[config.mk]
export PLATFORM = ihp-sg13g2
export DESIGN_NAME = multi_timer
export DESIGN_NICKNAME = d
export VERILOG_FILES = /design/src/rtl/multi_timer_pkg.sv /design/src/rtl/multi_timer_channel.sv /design/src/rtl/multi_timer.sv
export SDC_FILE = /design/constraint.sdc
export NUM_CORES = 1
export LEC_CHECK = 0
export CAP_MARGIN = 15
export CORE_ASPECT_RATIO = 2
export CORE_UTILIZATION = 35
export CTS_CLUSTER_DIAMETER = 200
export DETAILED_ROUTE_END_ITERATION = 6
export DONT_BUFFER_PORTS = 1
export MAX_ROUTING_LAYER = Metal4
export REMOVE_ABC_BUFFERS = 1
export SYNTH_ARGS = -nofsm -noshare
export SYNTH_HDL_FRONTEND = slang
export SYNTH_SLANG_ARGS = --single-unit
[constraint.sdc]
create_clock -name clk -period 3.6 [get_ports clk]
set_input_delay 0.36 -clock clk [delete_from_list [all_inputs] [get_ports clk]]
set_output_delay 0.36 -clock clk [all_outputs]
set_load 0.03 [all_outputs]
[src/rtl/multi_timer_pkg.sv]
// Shared register map, CTRL field positions, mode encodings and FSM states for multi_timer.
// Build option: MULTI_TIMER_PRESCALE_EN enables the CTRL[7:4] tick prescaler.
package multi_timer_pkg;

   localparam logic [3:0] OFF_CTRL   = 4'h0;
   localparam logic [3:0] OFF_PRESET = 4'h4;
   localparam logic [3:0] OFF_COUNT  = 4'h8;

   localparam int CTRL_EN      = 0;
   localparam int CTRL_MODE_LO = 1;
   localparam int CTRL_MODE_HI = 2;
   localparam int CTRL_IM      = 3;
   localparam int CTRL_PS_LO   = 4;
   localparam int CTRL_PS_HI   = 7;

   localparam logic [1:0] MODE_ONESHOT = 2'b00;
   localparam logic [1:0] MODE_RELOAD  = 2'b01;

   localparam logic [1:0] ST_IDLE = 2'd0;
   localparam logic [1:0] ST_LOAD = 2'd1;
   localparam logic [1:0] ST_CNT  = 2'd2;
   localparam logic [1:0] ST_INT  = 2'd3;

`ifdef MULTI_TIMER_PRESCALE_EN
   localparam logic [7:0] CTRL_WMASK = 8'hFF;
`else
   localparam logic [7:0] CTRL_WMASK = 8'h0F;
`endif

   // Register index as seen on addr[3:2].
   function automatic logic [1:0] reg_index(input logic [3:0] off);
      return off[3:2];
   endfunction

endpackage

[src/rtl/multi_timer_channel.sv]
// timer_channel: one timer with CTRL/PRESET/COUNT registers and IDLE/LOAD/CNT/INT FSM.
// Build option: MULTI_TIMER_PRESCALE_EN adds a 15-bit per-channel tick prescaler.
module timer_channel
   import multi_timer_pkg::*;
#(
   parameter int WIDTH = 32
) (
   input  logic        clk,
   input  logic        reset,
   input  logic        we,
   input  logic [1:0]  reg_sel,
   input  logic [31:0] wdata,
   output logic [31:0] rdata,
   output logic        irq
);

   localparam logic [1:0]       SEL_CTRL   = reg_index(OFF_CTRL);
   localparam logic [1:0]       SEL_PRESET = reg_index(OFF_PRESET);
   localparam logic [1:0]       SEL_COUNT  = reg_index(OFF_COUNT);
   localparam logic [WIDTH-1:0] ONE        = {{(WIDTH-1){1'b0}}, 1'b1};

   logic [7:0]       ctrl_q, ctrl_d;
   logic [WIDTH-1:0] preset_q, preset_d;
   logic [WIDTH-1:0] count_q, count_d;
   logic [1:0]       state_q, state_d;
   logic             irq_q, irq_d;
   logic             wr_ctrl, wr_preset, auto_mode, tick;
   logic [31:0]      preset_ext, count_ext;
   logic             unused_wdata;

   assign unused_wdata = ^wdata;

`ifdef MULTI_TIMER_PRESCALE_EN
   logic [14:0] ps_cnt_q, ps_cnt_d, ps_mask;

   // Prescale counter runs only while counting; a tick fires when its low PS bits are all ones.
   always_comb begin
      ps_mask = (15'd1 << ctrl_q[CTRL_PS_HI:CTRL_PS_LO]) - 15'd1;
      tick    = (ps_cnt_q & ps_mask) == ps_mask;
      if (state_q == ST_LOAD) begin
         ps_cnt_d = 15'd0;
      end else if (state_q == ST_CNT) begin
         ps_cnt_d = ps_cnt_q + 15'd1;
      end else begin
         ps_cnt_d = ps_cnt_q;
      end
   end

   always_ff @(posedge clk) begin
      if (reset) ps_cnt_q <= 15'd0;
      else       ps_cnt_q <= ps_cnt_d;
   end
`else
   assign tick = 1'b1;
`endif

   // Register writes and FSM next state; a CTRL write at expiry wins over entering INT.
   always_comb begin
      wr_ctrl   = we && (reg_sel == SEL_CTRL);
      wr_preset = we && (reg_sel == SEL_PRESET);
      auto_mode = ctrl_q[CTRL_MODE_HI:CTRL_MODE_LO] == MODE_RELOAD;
      ctrl_d    = wr_ctrl ? (wdata[7:0] & CTRL_WMASK) : ctrl_q;
      preset_d  = wr_preset ? wdata[WIDTH-1:0] : preset_q;
      count_d   = count_q;
      state_d   = state_q;
      case (state_q)
         ST_IDLE: begin
            if (ctrl_q[CTRL_EN]) state_d = ST_LOAD;
            else                 state_d = ST_IDLE;
         end
         ST_LOAD: begin
            count_d = preset_q;
            state_d = ST_CNT;
         end
         ST_CNT: begin
            if (!ctrl_q[CTRL_EN]) begin
               state_d = ST_IDLE;
            end else if (!tick) begin
               state_d = ST_CNT;
            end else if (count_q > ONE) begin
               count_d = count_q - ONE;
            end else begin
               count_d = {WIDTH{1'b0}};
               if (wr_ctrl) begin
                  state_d = ST_IDLE;
               end else begin
                  state_d = ST_INT;
                  if (!auto_mode) ctrl_d[CTRL_EN] = 1'b0;
                  else            ctrl_d[CTRL_EN] = ctrl_q[CTRL_EN];
               end
            end
         end
         ST_INT: begin
            if (auto_mode)    state_d = ST_LOAD;
            else if (wr_ctrl) state_d = ST_IDLE;
            else              state_d = ST_INT;
         end
         default: state_d = ST_IDLE;
      endcase
      irq_d = (state_d == ST_INT) && ctrl_d[CTRL_IM];
   end

   // State registers with synchronous reset.
   always_ff @(posedge clk) begin
      if (reset) begin
         ctrl_q   <= 8'd0;
         preset_q <= {WIDTH{1'b0}};
         count_q  <= {WIDTH{1'b0}};
         state_q  <= ST_IDLE;
         irq_q    <= 1'b0;
      end else begin
         ctrl_q   <= ctrl_d;
         preset_q <= preset_d;
         count_q  <= count_d;
         state_q  <= state_d;
         irq_q    <= irq_d;
      end
   end

   // Zero-extended read mux for this channel.
   always_comb begin
      preset_ext             = 32'd0;
      preset_ext[WIDTH-1:0]  = preset_q;
      count_ext              = 32'd0;
      count_ext[WIDTH-1:0]   = count_q;
      case (reg_sel)
         SEL_CTRL:   rdata = {24'd0, ctrl_q};
         SEL_PRESET: rdata = preset_ext;
         SEL_COUNT:  rdata = count_ext;
         default:    rdata = 32'd0;
      endcase
   end

   assign irq = irq_q;

endmodule

[src/rtl/multi_timer.sv]
// multi_timer: CHANNELS independent timer_channel instances with address decode and read mux.
// Build option: MULTI_TIMER_PRESCALE_EN (see multi_timer_pkg).
module multi_timer
   import multi_timer_pkg::*;
#(
   parameter int CHANNELS = 2,
   parameter int WIDTH    = 32
) (
   input  logic                clk,
   input  logic                reset,
   input  logic [6:0]          addr,
   input  logic                we,
   input  logic [31:0]         wdata,
   output logic [31:0]         rdata,
   output logic [CHANNELS-1:0] irq
);

   logic [2:0]  ch_sel;
   logic [1:0]  reg_sel;
   logic [31:0] ch_rdata [CHANNELS];
   logic        unused_addr;

   assign ch_sel      = addr[6:4];
   assign reg_sel     = addr[3:2];
   assign unused_addr = ^addr[1:0];

   generate
      for (genvar i = 0; i < CHANNELS; i++) begin : g_ch
         timer_channel #(.WIDTH(WIDTH)) u_ch (
            .clk     (clk),
            .reset   (reset),
            .we      (we && (ch_sel == 3'(i))),
            .reg_sel (reg_sel),
            .wdata   (wdata),
            .rdata   (ch_rdata[i]),
            .irq     (irq[i])
         );
      end
   endgenerate

   // Unpopulated channel slots fall through to zero.
   always_comb begin
      rdata = 32'd0;
      for (int i = 0; i < CHANNELS; i++) begin
         rdata = rdata | ((ch_sel == 3'(i)) ? ch_rdata[i] : 32'd0);
      end
   end

endmodule

After elaboration in Yosys (flattened, before gate mapping)
Cells that the tools add are included.
{"block": "totals", "input_bits": 42, "out_inout_bits": 34, "register_bits": 142, "word_cells": 82}
{"block": "classes", "reduce_logical": 16, "n_lt_le_gt_ge": 2, "bitwise": 1, "add_sub_neg": 2, "muxes": 34, "eq_ne": 15}
{"operator": "32-bit 2-to-1 mux", "count": 6}
{"operator": "32-bit one-hot mux with 3 select lines", "count": 2}
{"operator": "32-bit one-hot mux with 2 select lines", "count": 2}
{"operator": "32-bit by 1-bit > comparator with 1-bit output (second input constant)", "count": 2}
{"operator": "32-bit by 1-bit subtractor with 32-bit output (second input constant)", "count": 2}
{"operator": "32-bit bitwise OR", "count": 1}
{"operator": "2-bit 2-to-1 mux", "count": 8}
{"operator": "2-bit one-hot mux with 4 select lines", "count": 2}
{"operator": "2-bit == test (second input constant)", "count": 7}
{"operator": "1-bit 2-to-1 mux", "count": 12}
{"operator": "2-bit by 1-bit == test with 1-bit output (second input constant)", "count": 5}
{"operator": "1-bit logical AND", "count": 8}
{"operator": "4-bit 2-to-1 mux", "count": 2}
{"operator": "2-bit logical NOT", "count": 3}
{"operator": "2-bit by 1-bit != test with 1-bit output (second input constant)", "count": 2}
{"operator": "2-bit AND reduction", "count": 2}
{"operator": "2-bit nonzero test", "count": 2}
{"operator": "3-bit by 1-bit == test with 1-bit output (second input constant)", "count": 1}
{"operator": "3-bit logical NOT", "count": 1}

Depth between registers and ports, before layout
Gate-level depths: netlist of the first run.
{"block": "logic_depth", "ltp_word": 9, "mapped_depth": 10, "mapped_depth_nobuf": 6}

Hierarchy
From an unflattened synthesis of the first run, not the netlist that was laid out.
{"block": "unflattened", "hier_cells": 1282, "hier_area_um2": 17940.0}
{"mod": "timer_channel at g_ch[1].u_ch", "seq_area_each_um2": 3478.2, "cells_each": 583, "area_each_um2": 8341.3, "instances": 1}
{"mod": "timer_channel at g_ch[0].u_ch", "seq_area_each_um2": 3478.2, "cells_each": 587, "area_each_um2": 8315.9, "instances": 1}
{"mod": "multi_timer", "seq_area_each_um2": 0.0, "cells_each": 112, "area_each_um2": 1282.8, "instances": 1}

Worst setup path after synthesis of the first run
OpenSTA, ideal clock, no wires.
{"block": "synth_timing", "kind": "input-to-output", "from": "input port addr[3]", "to": "output port rdata[11]", "t_required_ns": 3.240, "arrival_time_ns": 1.388, "path_buffers": 3, "setup_slack_ns": 1.852, "path_stages": 6, "cell_sequence": "buf_1 -> nor2b_1 -> buf_1 -> buf_1 -> a22oi_1 -> o21ai_1"}
{"block": "synth_via", "elab_chain_len": 4, "word_cells_on_any_way": 8, "classes_between": "2 x eq/ne; 4 x mux; 1 x bitwise; 1 x reduce/logical"}
{"item": "from (decl)", "line_no": "multi_timer.sv:11", "text": "input logic [6:0] addr,"}
{"item": "2-bit == test (tied with other cells)", "line_no": "multi_timer_channel.sv:126", "text": "case (reg_sel)"}
{"item": "32-bit one-hot mux with 3 select lines", "line_no": "multi_timer_channel.sv:126"}
{"item": "32-bit 2-to-1 mux", "line_no": "multi_timer.sv:45", "text": "rdata = rdata | ((ch_sel == 3'(i)) ? ch_rdata[i] : 32'd0);"}
{"item": "32-bit bitwise OR (*)", "line_no": "multi_timer.sv:45"}
{"item": "to (decl)", "line_no": "multi_timer.sv:14", "text": "output logic [31:0] rdata,"}
Every way passes the cells marked *; elsewhere a longest branch is shown, timed or not.

Worst setup path after layout of the first run
{"block": "layout_timing", "from": "register g_ch[1].u_ch.count_q[13]", "to": "register g_ch[1].u_ch.count_q[18]"}
{"block": "layout_via", "elab_chain_len": 4, "word_cells_on_any_way": 5, "classes_between": "1 x add/sub; 1 x order compare; 3 x mux"}
{"item": "from (decl)", "line_no": "multi_timer_channel.sv:24", "text": "logic [WIDTH-1:0] count_q, count_d;"}
{"item": "from (signal assigned)", "line_no": "multi_timer_channel.sv:108", "text": "count_q <= {WIDTH{1'b0}};"}
{"item": "from (signal assigned)", "line_no": "multi_timer_channel.sv:114", "text": "count_q <= count_d;"}
{"item": "32-bit by 1-bit subtractor with 32-bit output / 32-bit by 1-bit > comparator with 1-bit output (equally long branches)", "line_no": "multi_timer_channel.sv:81, multi_timer_channel.sv:80"}
{"item": "32-bit 2-to-1 mux (*)", "line_no": "multi_timer_channel.sv:80", "text": "end else if (count_q > ONE) begin"}
{"item": "32-bit 2-to-1 mux (*)", "line_no": "multi_timer_channel.sv:76", "text": "if (!ctrl_q[CTRL_EN]) begin"}
{"item": "32-bit one-hot mux with 2 select lines (*)", "line_no": "multi_timer_channel.sv:66", "text": "case (state_q)"}
Every way passes the cells marked *; elsewhere a longest branch is shown, timed or not. The select of a mux whose other input is x is not followed.
A chain may end at the register's enable or synchronous reset.

==> Flow_metrics.wiki, run 1 <==
{| class="wikitable"
! Metric !! Value
|-
| PostCTS Resize Cnt || 0
|-
| Final hold violation count || 0
|-
| Status || finished, violations left
|-
| Vias in the first global route || just over 8000
|-
| Clock latency on the worst-skew pair || 0.29 ns
|-
| Post-synthesis instance total || around 1100
|-
| Share of cells above drive strength 1 || 4.56%
|-
| Initial Utilization || 35.7%
|-
| Type of the worst min-delay path || input port to flip-flop
|-
| Capturing instance or port of the critical path || g_ch[1].u_ch.count_ext[18]$_SDFFE_PP0P_
|-
| Detailed-routing wirelength on Metal2 || 21400 um
|-
| Die footprint || about 63000 um^2
|-
| Dominant cells by area after synthesis || dfrbpq_1, nand2_1, o21ai_1
|-
| Drt initial violations || between 700 and 800
|-
| RR Endpoint || g_ch[1].u_ch.count_ext[18]$_SDFFE_PP0P_
|-
| Via density || 6.82
|-
| TritonCTS clock tree || done
|-
| Area delta synth->final || 18.6%
|-
| Metal4 layer wire length in the routed design || 4610 um
|-
| Post-route core utilization || 42.3%
|-
| Placed insts || about 1200
|-
| Setup Fix Bufs, Post-CTS || 0
|-
| Worst-case setup margin in the final layout || roughly 1.2 ns
|-
| Num ports || between 70 and 80
|-
| Source of the critical timing path || g_ch[1].u_ch.count_ext[13]$_SDFFE_PP0P_
|-
| Fraction of power consumed by sequential logic || 43.6%
|-
| Area share of the leading cell type in the synthesized netlist || a little over two fifths
|-
| Endpoint type of the worst setup path || flip-flop
|-
| Wire length of the first global-routing pass || 59200 um
|-
| Worst path most repeated cell || buf_1
|-
| R2R cell count || 9
|-
| Antenna Diode Count || 0
|-
| Buffers added on ports || 0
|-
| Setup slack after placement || 1.28 ns
|-
| Hpwl dp || 31200 um
|-
| Vias after detailed routing || between 8000 and 9000
|-
| GPL Wtd Cong || 0.600
|-
| Floorplan core area || about 45000 um^2
|-
| Max-Slew Margin vs Limit || 74.5%
|-
| Levels on crit path || 9
|-
| Total iterations of the first detailed-routing run || 5
|-
| Number of rows created at floorplan || 79
|-
| Maximum net fanout on the critical path || 8
|-
| Total detailed-routing wirelength || 39800 um
|-
| Worst Tran Pin Value || 0.639 ns
|-
| Combinational share of power || 2.5%
|-
| Register area share after synthesis || 43.2%
|-
| Main flop type after synthesis || dfrbpq_1
|-
| Pins Over Slew Limit || 0
|-
| FF-to-FF Start || g_ch[1].u_ch.count_ext[13]$_SDFFE_PP0P_
|-
| CTS H-Tree Depth || 5
|-
| Clock buffer count from CTS || 49
|-
| Pins over their fanout limit || 1
|-
| Average cell area after synthesis || 14.4 um^2
|-
| Syn. warnings || 1
|-
| Netlist Area Pre-Place || between 15000 and 20000 um^2
|-
| Fin nets || around 1300
|-
| Switching power of the nets || ~0.8 mW
|-
| Setup crit start kind || flip-flop
|-
| Violations in the final reports || max-fanout violations
|-
| Crit path DAT || between 2 and 3 ns
|-
| Library cell with the highest instance count after synthesis || nand2_1
|-
| Number of maximum-capacitance constraint violations || 0
|-
| Die X || 187 um
|-
| Maximum clock frequency || ~410 MHz
|-
| Clock-pin slew on the worst setup and hold paths || 0.02 ns
|-
| Remaining DRCs || 0
|-
| Sequence of cells on the critical path || nor4_1 > nand2_1 > nor3_2 > nor2_2 > buf_1 > buf_1 > buf_1 > a22oi_1 > nor2_1
|-
| Worst-path cell with the longest stage delay || nor4_1
|-
| Aggregate global routing overflow || 0
|-
| Slack of the worst reg-to-reg path || 1.18 ns
|-
| Antenna violations before repair || 0
|-
| RSZ-0062 raised after global routing || no
|-
| Total of endpoints with negative setup slack in the final report || 0
|-
| Largest voltage drop on the vdd net || 0.00389 V
|-
| ANT nets after route || 0
|-
| Commonest cells in the synthesized netlist || nand2_1, dfrbpq_1, o21ai_1, a21oi_1, buf_1
|-
| Final sum of negative setup slack || 0 ns
|-
| Well-Tap Cells || 0
|-
| Clock Power Share || around 54%
|-
| # clock sinks || 142
|-
| Power density of the placed cells || between 200 and 300 nW/um^2
|-
| Library cell occupying the most area in the post-synthesis netlist || dfrbpq_1
|-
| Number of distinct library cell variants in the gate-level netlist after synthesis || 33
|-
| Number of buffers between clock root and the deepest sink || 3
|-
| Final critical delay including setup and external delays || around 2.4 ns
|-
| Metal3 WL post-DR || 13800 um
|-
| GR Util All Layers || 11.5%
|-
| Period utilisation layout || 67.2%
|-
| Crit Path Class || flip-flop to flip-flop
|-
| Count of hold-fix buffers inserted at cts || 0
|-
| Family with the most delay on the worst path || simple AND/OR/NAND/NOR gates
|-
| Wire length per cell || 30.8 um
|-
| Synthesized flop and latch total || 142
|-
| Internal power || 4.17 mW
|-
| Crit-path max cell delay || 0.55 ns
|-
| Required time of the critical path || around 3.8 ns
|-
| Leakage dissipation || 1720 nW
|-
| Largest net degree at the start of global routing || 124
|-
| Count of non-filler cells in the finished layout || between 1000 and 1500
|-
| Die height || 338 um
|-
| Sw frac || 15.9%
|-
| Number of buffers and inverters on the critical path || 3
|-
| Clock tree skew after final layout || between 0.01 and 0.015 ns
|-
| Root buf cell || buf_16
|}
## through the flow
step	cell area (um^2)	total power [mW]	hold slack [ns]
floorplan	16200	2.25	0.277
global placement	16800	2.29	0.301
detailed placement	16800	2.29	0.304
CTS	19100	4.97	0.130
global route	19100	5.06	0.117
finish	19100	4.96	0.148
## area by class of cell
type                    instances  area (um^2)
fillers                      2826        26000
clock inverters                14         76.2
flip-flops and latches        142         6960
repair buffers                 85          617
multi-input cells             816         7960
clock buffers                  49         2220
inverters                      46          250
tie cells                     142         1030
## routing by layer
metal	part of all wire (%)	up-vias	GRT usage, %
Metal4	12	0	1.06
Metal5	0	-	-
Metal2	54	4082	23.4
Metal1	-	4256	-
Metal3	35	484	10.2
## registers in the layout, summed over array words and instances, names as in the netlist
signal and flops:
g_ch.u_ch.irq 2, g_ch.u_ch.preset_ext 64, g_ch.u_ch.count_ext 64, g_ch.u_ch.ctrl_q 8, g_ch.u_ch.state_q 4
## worst min path at each step
stage	start	depth (start not counted)	slack, ns	end
floorplan	g_ch[1].u_ch.preset_ext[31]$_SDFFE_PP0P_	2	0.28	g_ch[1].u_ch.count_ext[31]$_SDFFE_PP0P_
global placement	g_ch[1].u_ch.preset_ext[9]$_SDFFE_PP0P_	2	0.30	g_ch[1].u_ch.preset_ext[9]$_SDFFE_PP0P_
detailed placement	g_ch[0].u_ch.preset_ext[17]$_SDFFE_PP0P_	2	0.30	g_ch[0].u_ch.preset_ext[17]$_SDFFE_PP0P_
CTS	wdata[7]	2	0.13	g_ch[1].u_ch.preset_ext[7]$_SDFFE_PP0P_
global route	wdata[10]	2	0.12	g_ch[1].u_ch.preset_ext[10]$_SDFFE_PP0P_
finish	reset	1	0.15	g_ch[1].u_ch.state_q[0]$_SDFF_PP0_
## layout by cell type, fill, tap and decap left out, types with 3 or more instances in the layout
cell type  synthesis  layout
or2_1             12      12
xnor2_1            3       3
a21oi_1          111     111
nand4_1            9       9
nor2b_1            9       9
a21o_1            24      24
buf_1             99      85
or4_1              6       6
nor2_1            49      49
nand3_1           17      17
nor3_1            17      17
and2_1            13      13
buf_16             0      49
nand2b_1          52      52
dfrbpq_1         142     142
nor4_2             6       6
mux2_1            37      37
o21ai_1          124     124
nand2_1          174     174
tiehi              1     142
nor4_1            21      21
nand3b_1           6       6
a22oi_1           91      91
a221oi_1          24      24
inv_1             46      60
or3_1              4       4
## power by group through the flow
stage | Sequential, mW | Combinational (mW) | Clock [mW]
6_report | 2.16 | 0.124 | 2.67
5_1_grt | 2.16 | 0.137 | 2.77
4_1_cts | 2.16 | 0.120 | 2.69
3_5_place_dp | 2.17 | 0.120 | 0
3_3_place_gp | 2.17 | 0.118 | 0
2_1_floorplan | 2.17 | 0.0825 | 0
## cells by family after synthesis
logic type / count (synthesis) / synth area share (%)
xor gates and xnor gates: 3 / 0.270
buffers and inverters: 163 / 7.39
and+or+nand+nor: 402 / 21.5
AOI/OAI and AO/OA: 374 / 23.4
muxes: 37 / 4.17
other: 1 / 0.0451
DFF: 142 / 43.2
Note: power is estimated with default switching activity, not from simulation.
==> inputs of run 2 (changes only) <==
clock period = 2.15 ns   (was 3.6 ns; I/O delays follow)
==> run 2 against run 1 <==
Compared with the run above:
- clock power up 68%
- critical path type unchanged
- cell count up 3.8%
- critical path depth down 3
- flip-flop and latch count unchanged
- the flow finishes with violations (negative hold slack, max-fanout violations)
- via count up 1.3%
- clock skew down 0.0020 ns
- highest routed layer unchanged
- sequential share of layout area down 1.1 points
- worst setup slack worse by 0.83 ns
- hold slack worse by 0.15 ns
- power up 68%
- largest cell class unchanged
==> Flow_metrics.wiki, run 2 (synthesis gave the netlist of run 1 again) <==
{| class="wikitable"
! Metric !! Value
|-
| Status || finished, violations left
|-
| Violations in the final reports || negative hold slack, max-fanout violations
|-
| Setup crit start kind || flip-flop
|-
| Die X || 187 um (unchanged)
|-
| Worst path most repeated cell || nor4_1
|-
| Endpoint type of the worst setup path || flip-flop
|-
| Maximum net fanout on the critical path || 6 (-2)
|-
| Initial Utilization || 35.7% (unchanged)
|-
| Wire length per cell || 30.5 um (-0.92%)
|-
| Num ports || 76 (unchanged)
|-
| Worst-case setup margin in the final layout || 0.352 ns (-0.828 ns)
|-
| GPL Wtd Cong || 0.655 (+9.2%)
|-
| Hpwl dp || 32200 um (+3.2%)
|-
| Commonest cells after routing, fill and taps aside || nand2_1, dfrbpq_1, tiehi
|-
| Pins Over Slew Limit || 0 (unchanged)
|-
| Type of the worst min-delay path || input port to flip-flop
|-
| RSZ-0062 raised after global routing || no
|-
| Final hold violation count || 7 (+7)
|-
| Clock-pin slew on the worst setup and hold paths || 0.02 ns (about the same)
|-
| Number of maximum-capacitance constraint violations || 0 (unchanged)
|-
| Metal3 WL post-DR || 13900 um (+1.1%)
|-
| Die height || 338 um (unchanged)
|-
| Power density of the placed cells || 423 nW/um^2 (+63%)
|-
| Area delta synth->final || 22.3%
|-
| Crit Path Class || flip-flop to flip-flop
|-
| Buffers added on ports || 0 (unchanged)
|-
| Crit path DAT || 1.96 ns (-0.63 ns)
|-
| Fin nets || 1373 (+3.7%)
|-
| Root buf cell || buf_16
|-
| Clock tree skew after final layout || 0.00955 ns (-0.00196 ns)
|-
| Commonest non-fill, non-tap cell in the layout || nand2_1
|-
| Vias after detailed routing || 8933 (+1.3%)
|-
| ANT nets after route || 0 (unchanged)
|-
| Die footprint || 63200 um^2 (unchanged)
|-
| Worst Tran Pin Value || 0.538 ns (-0.101 ns)
|-
| Drt initial violations || 693 (-2.1%)
|-
| Crit-path max cell delay || 0.46 ns (-0.09 ns)
|-
| Placed insts || 1264 (+2.7%)
|-
| Worst hold margin || -0.00637 ns (-0.154 ns)
|-
| Leakage dissipation || 1690 nW (-1.7%)
|-
| Final critical delay including setup and external delays || 1.80 ns (-0.622 ns)
|-
| Clock buffer count from CTS || 49 (unchanged)
|-
| Largest net degree at the start of global routing || 124 (unchanged)
|-
| Antenna violations before repair || 0 (unchanged)
|-
| Sequence of cells on the critical path || nor4_1 > nand3_1 > nor4_1 > and2_1 > a22oi_1 > a21oi_1
|-
| Final sum of negative setup slack || 0 ns (unchanged)
|-
| Antenna Diode Count || 0 (unchanged)
|-
| Remaining DRCs || 0 (unchanged)
|-
| Setup slack after placement || 0.347 ns (-0.929 ns)
|-
| Total iterations of the first detailed-routing run || 5 (unchanged)
|-
| Number of buffers between clock root and the deepest sink || 3 (unchanged)
|-
| Share of cells above drive strength 1 || 5.88% (+1.3 points)
|-
| Largest voltage drop on the vdd net || 0.00793 V (+100%)
|-
| Clock latency on the worst-skew pair || 0.29 ns (about the same)
|-
| Aggregate global routing overflow || 0 (unchanged)
|-
| Vias in the first global route || 8584 (+3.6%)
|-
| Worst-path cell with the longest stage delay || nand3_1
|-
| Number of rows created at floorplan || 79 (unchanged)
|-
| # clock sinks || 142 (unchanged)
|-
| Wire length of the first global-routing pass || 61500 um (+3.8%)
|-
| Post-route core utilization || 43.6% (+1.3 points)
|-
| Max-Slew Margin vs Limit || 78.6% (+4.0 points)
|-
| Detailed-routing wirelength on Metal2 || 22800 um (+6.4%)
|-
| Period utilisation layout || 83.6% (+16 points)
|-
| Total of endpoints with negative setup slack in the final report || 0 (unchanged)
|-
| Maximum clock frequency || 556 MHz (+35%)
|-
| Required time of the critical path || 2.32 ns (-1.45 ns)
|-
| Well-Tap Cells || 0 (unchanged)
|-
| Pins over their fanout limit || 1 (unchanged)
|-
| Count of non-filler cells in the finished layout || 1343 (+3.8%)
|-
| TritonCTS clock tree || done
|-
| Metal4 layer wire length in the routed design || 4230 um (-8.3%)
|-
| GR Util All Layers || 11.9% (+0.46 points)
|-
| Via density || 6.65 (-2.4%)
|-
| Total detailed-routing wirelength || 40900 um (+2.8%)
|-
| CTS H-Tree Depth || 5 (unchanged)
|-
| Floorplan core area || 45200 um^2 (unchanged)
|-
| Slack of the worst reg-to-reg path || 0.35 ns (-0.83 ns)
|}
run 2: cell count changes in the layout (fill, tap and decap cells not counted):
cell,previous run,this run
buf_1,85,98
dlygate4sd3_1,0,16
buf_8,0,2
buf_4,0,5
buf_2,0,13
run 2: what timing repair did:
action / CTS / global route
setup buffers: 0 / 0
hold buffers: 8 / 8
resized for setup: 0 / 0
endpoints found under the hold margin: 17 / 15
run 2: metal layers:
layer | share of wire [%] | GRT usage, %
Metal3 | 34 | 10.6
Metal5 | 0 | -
Metal4 | 10 | 1.30
Metal2 | 56 | 24.1
run 2: final timing paths:
kind	from	endpoint	depth (start not counted)
worst max register to register	g_ch[1].u_ch.count_ext[0]$_SDFFE_PP0P_	g_ch[1].u_ch.count_ext[14]$_SDFFE_PP0P_	6
worst min register to register	g_ch[0].u_ch.preset_ext[15]$_SDFFE_PP0P_	g_ch[0].u_ch.preset_ext[15]$_SDFFE_PP0P_	2
worst max-delay path	g_ch[1].u_ch.count_ext[0]$_SDFFE_PP0P_	g_ch[1].u_ch.count_ext[14]$_SDFFE_PP0P_	6
worst min-delay path	reset	g_ch[1].u_ch.preset_ext[3]$_SDFFE_PP0P_	1
run 2: area by class of cell:
type	instances	area (um^2)
multi-input cells	816	7960
tie cells	142	1030
clock buffers	49	2220
fillers	2811	25400
flip-flops and latches	142	6960
clock inverters	14	76.2
repair buffers	134	1210
inverters	46	250
run 2: worst max-delay path, delay by kind of cell, from the launching register on:
family | cells | cell delay, ns
simple gates | 4 | 1.32
flops | 1 | 0.22
compound gates | 2 | 0.14
run 2: where the power goes:
group / internal (mW) / switching, mW / total [mW]
Combinational: 0.0799 / 0.159 / 0.239
Clock: 3.32 / 1.17 / 4.48
Sequential: 3.61 / 0.0105 / 3.62
Total: 7.00 / 1.33 / 8.34
run 2: per-stage QoR:
stage / total power [mW] / hold slack [ns] / area, um^2
final: 8.34 / -0.00637 / 19700
after global routing: 8.52 / 0.00396 / 19700
after CTS: 8.34 / 0.000828 / 19600
after detailed placement: 3.85 / 0.307 / 17100
after global placement: 3.85 / 0.300 / 17100
after floorplan: 3.77 / 0.268 / 16200
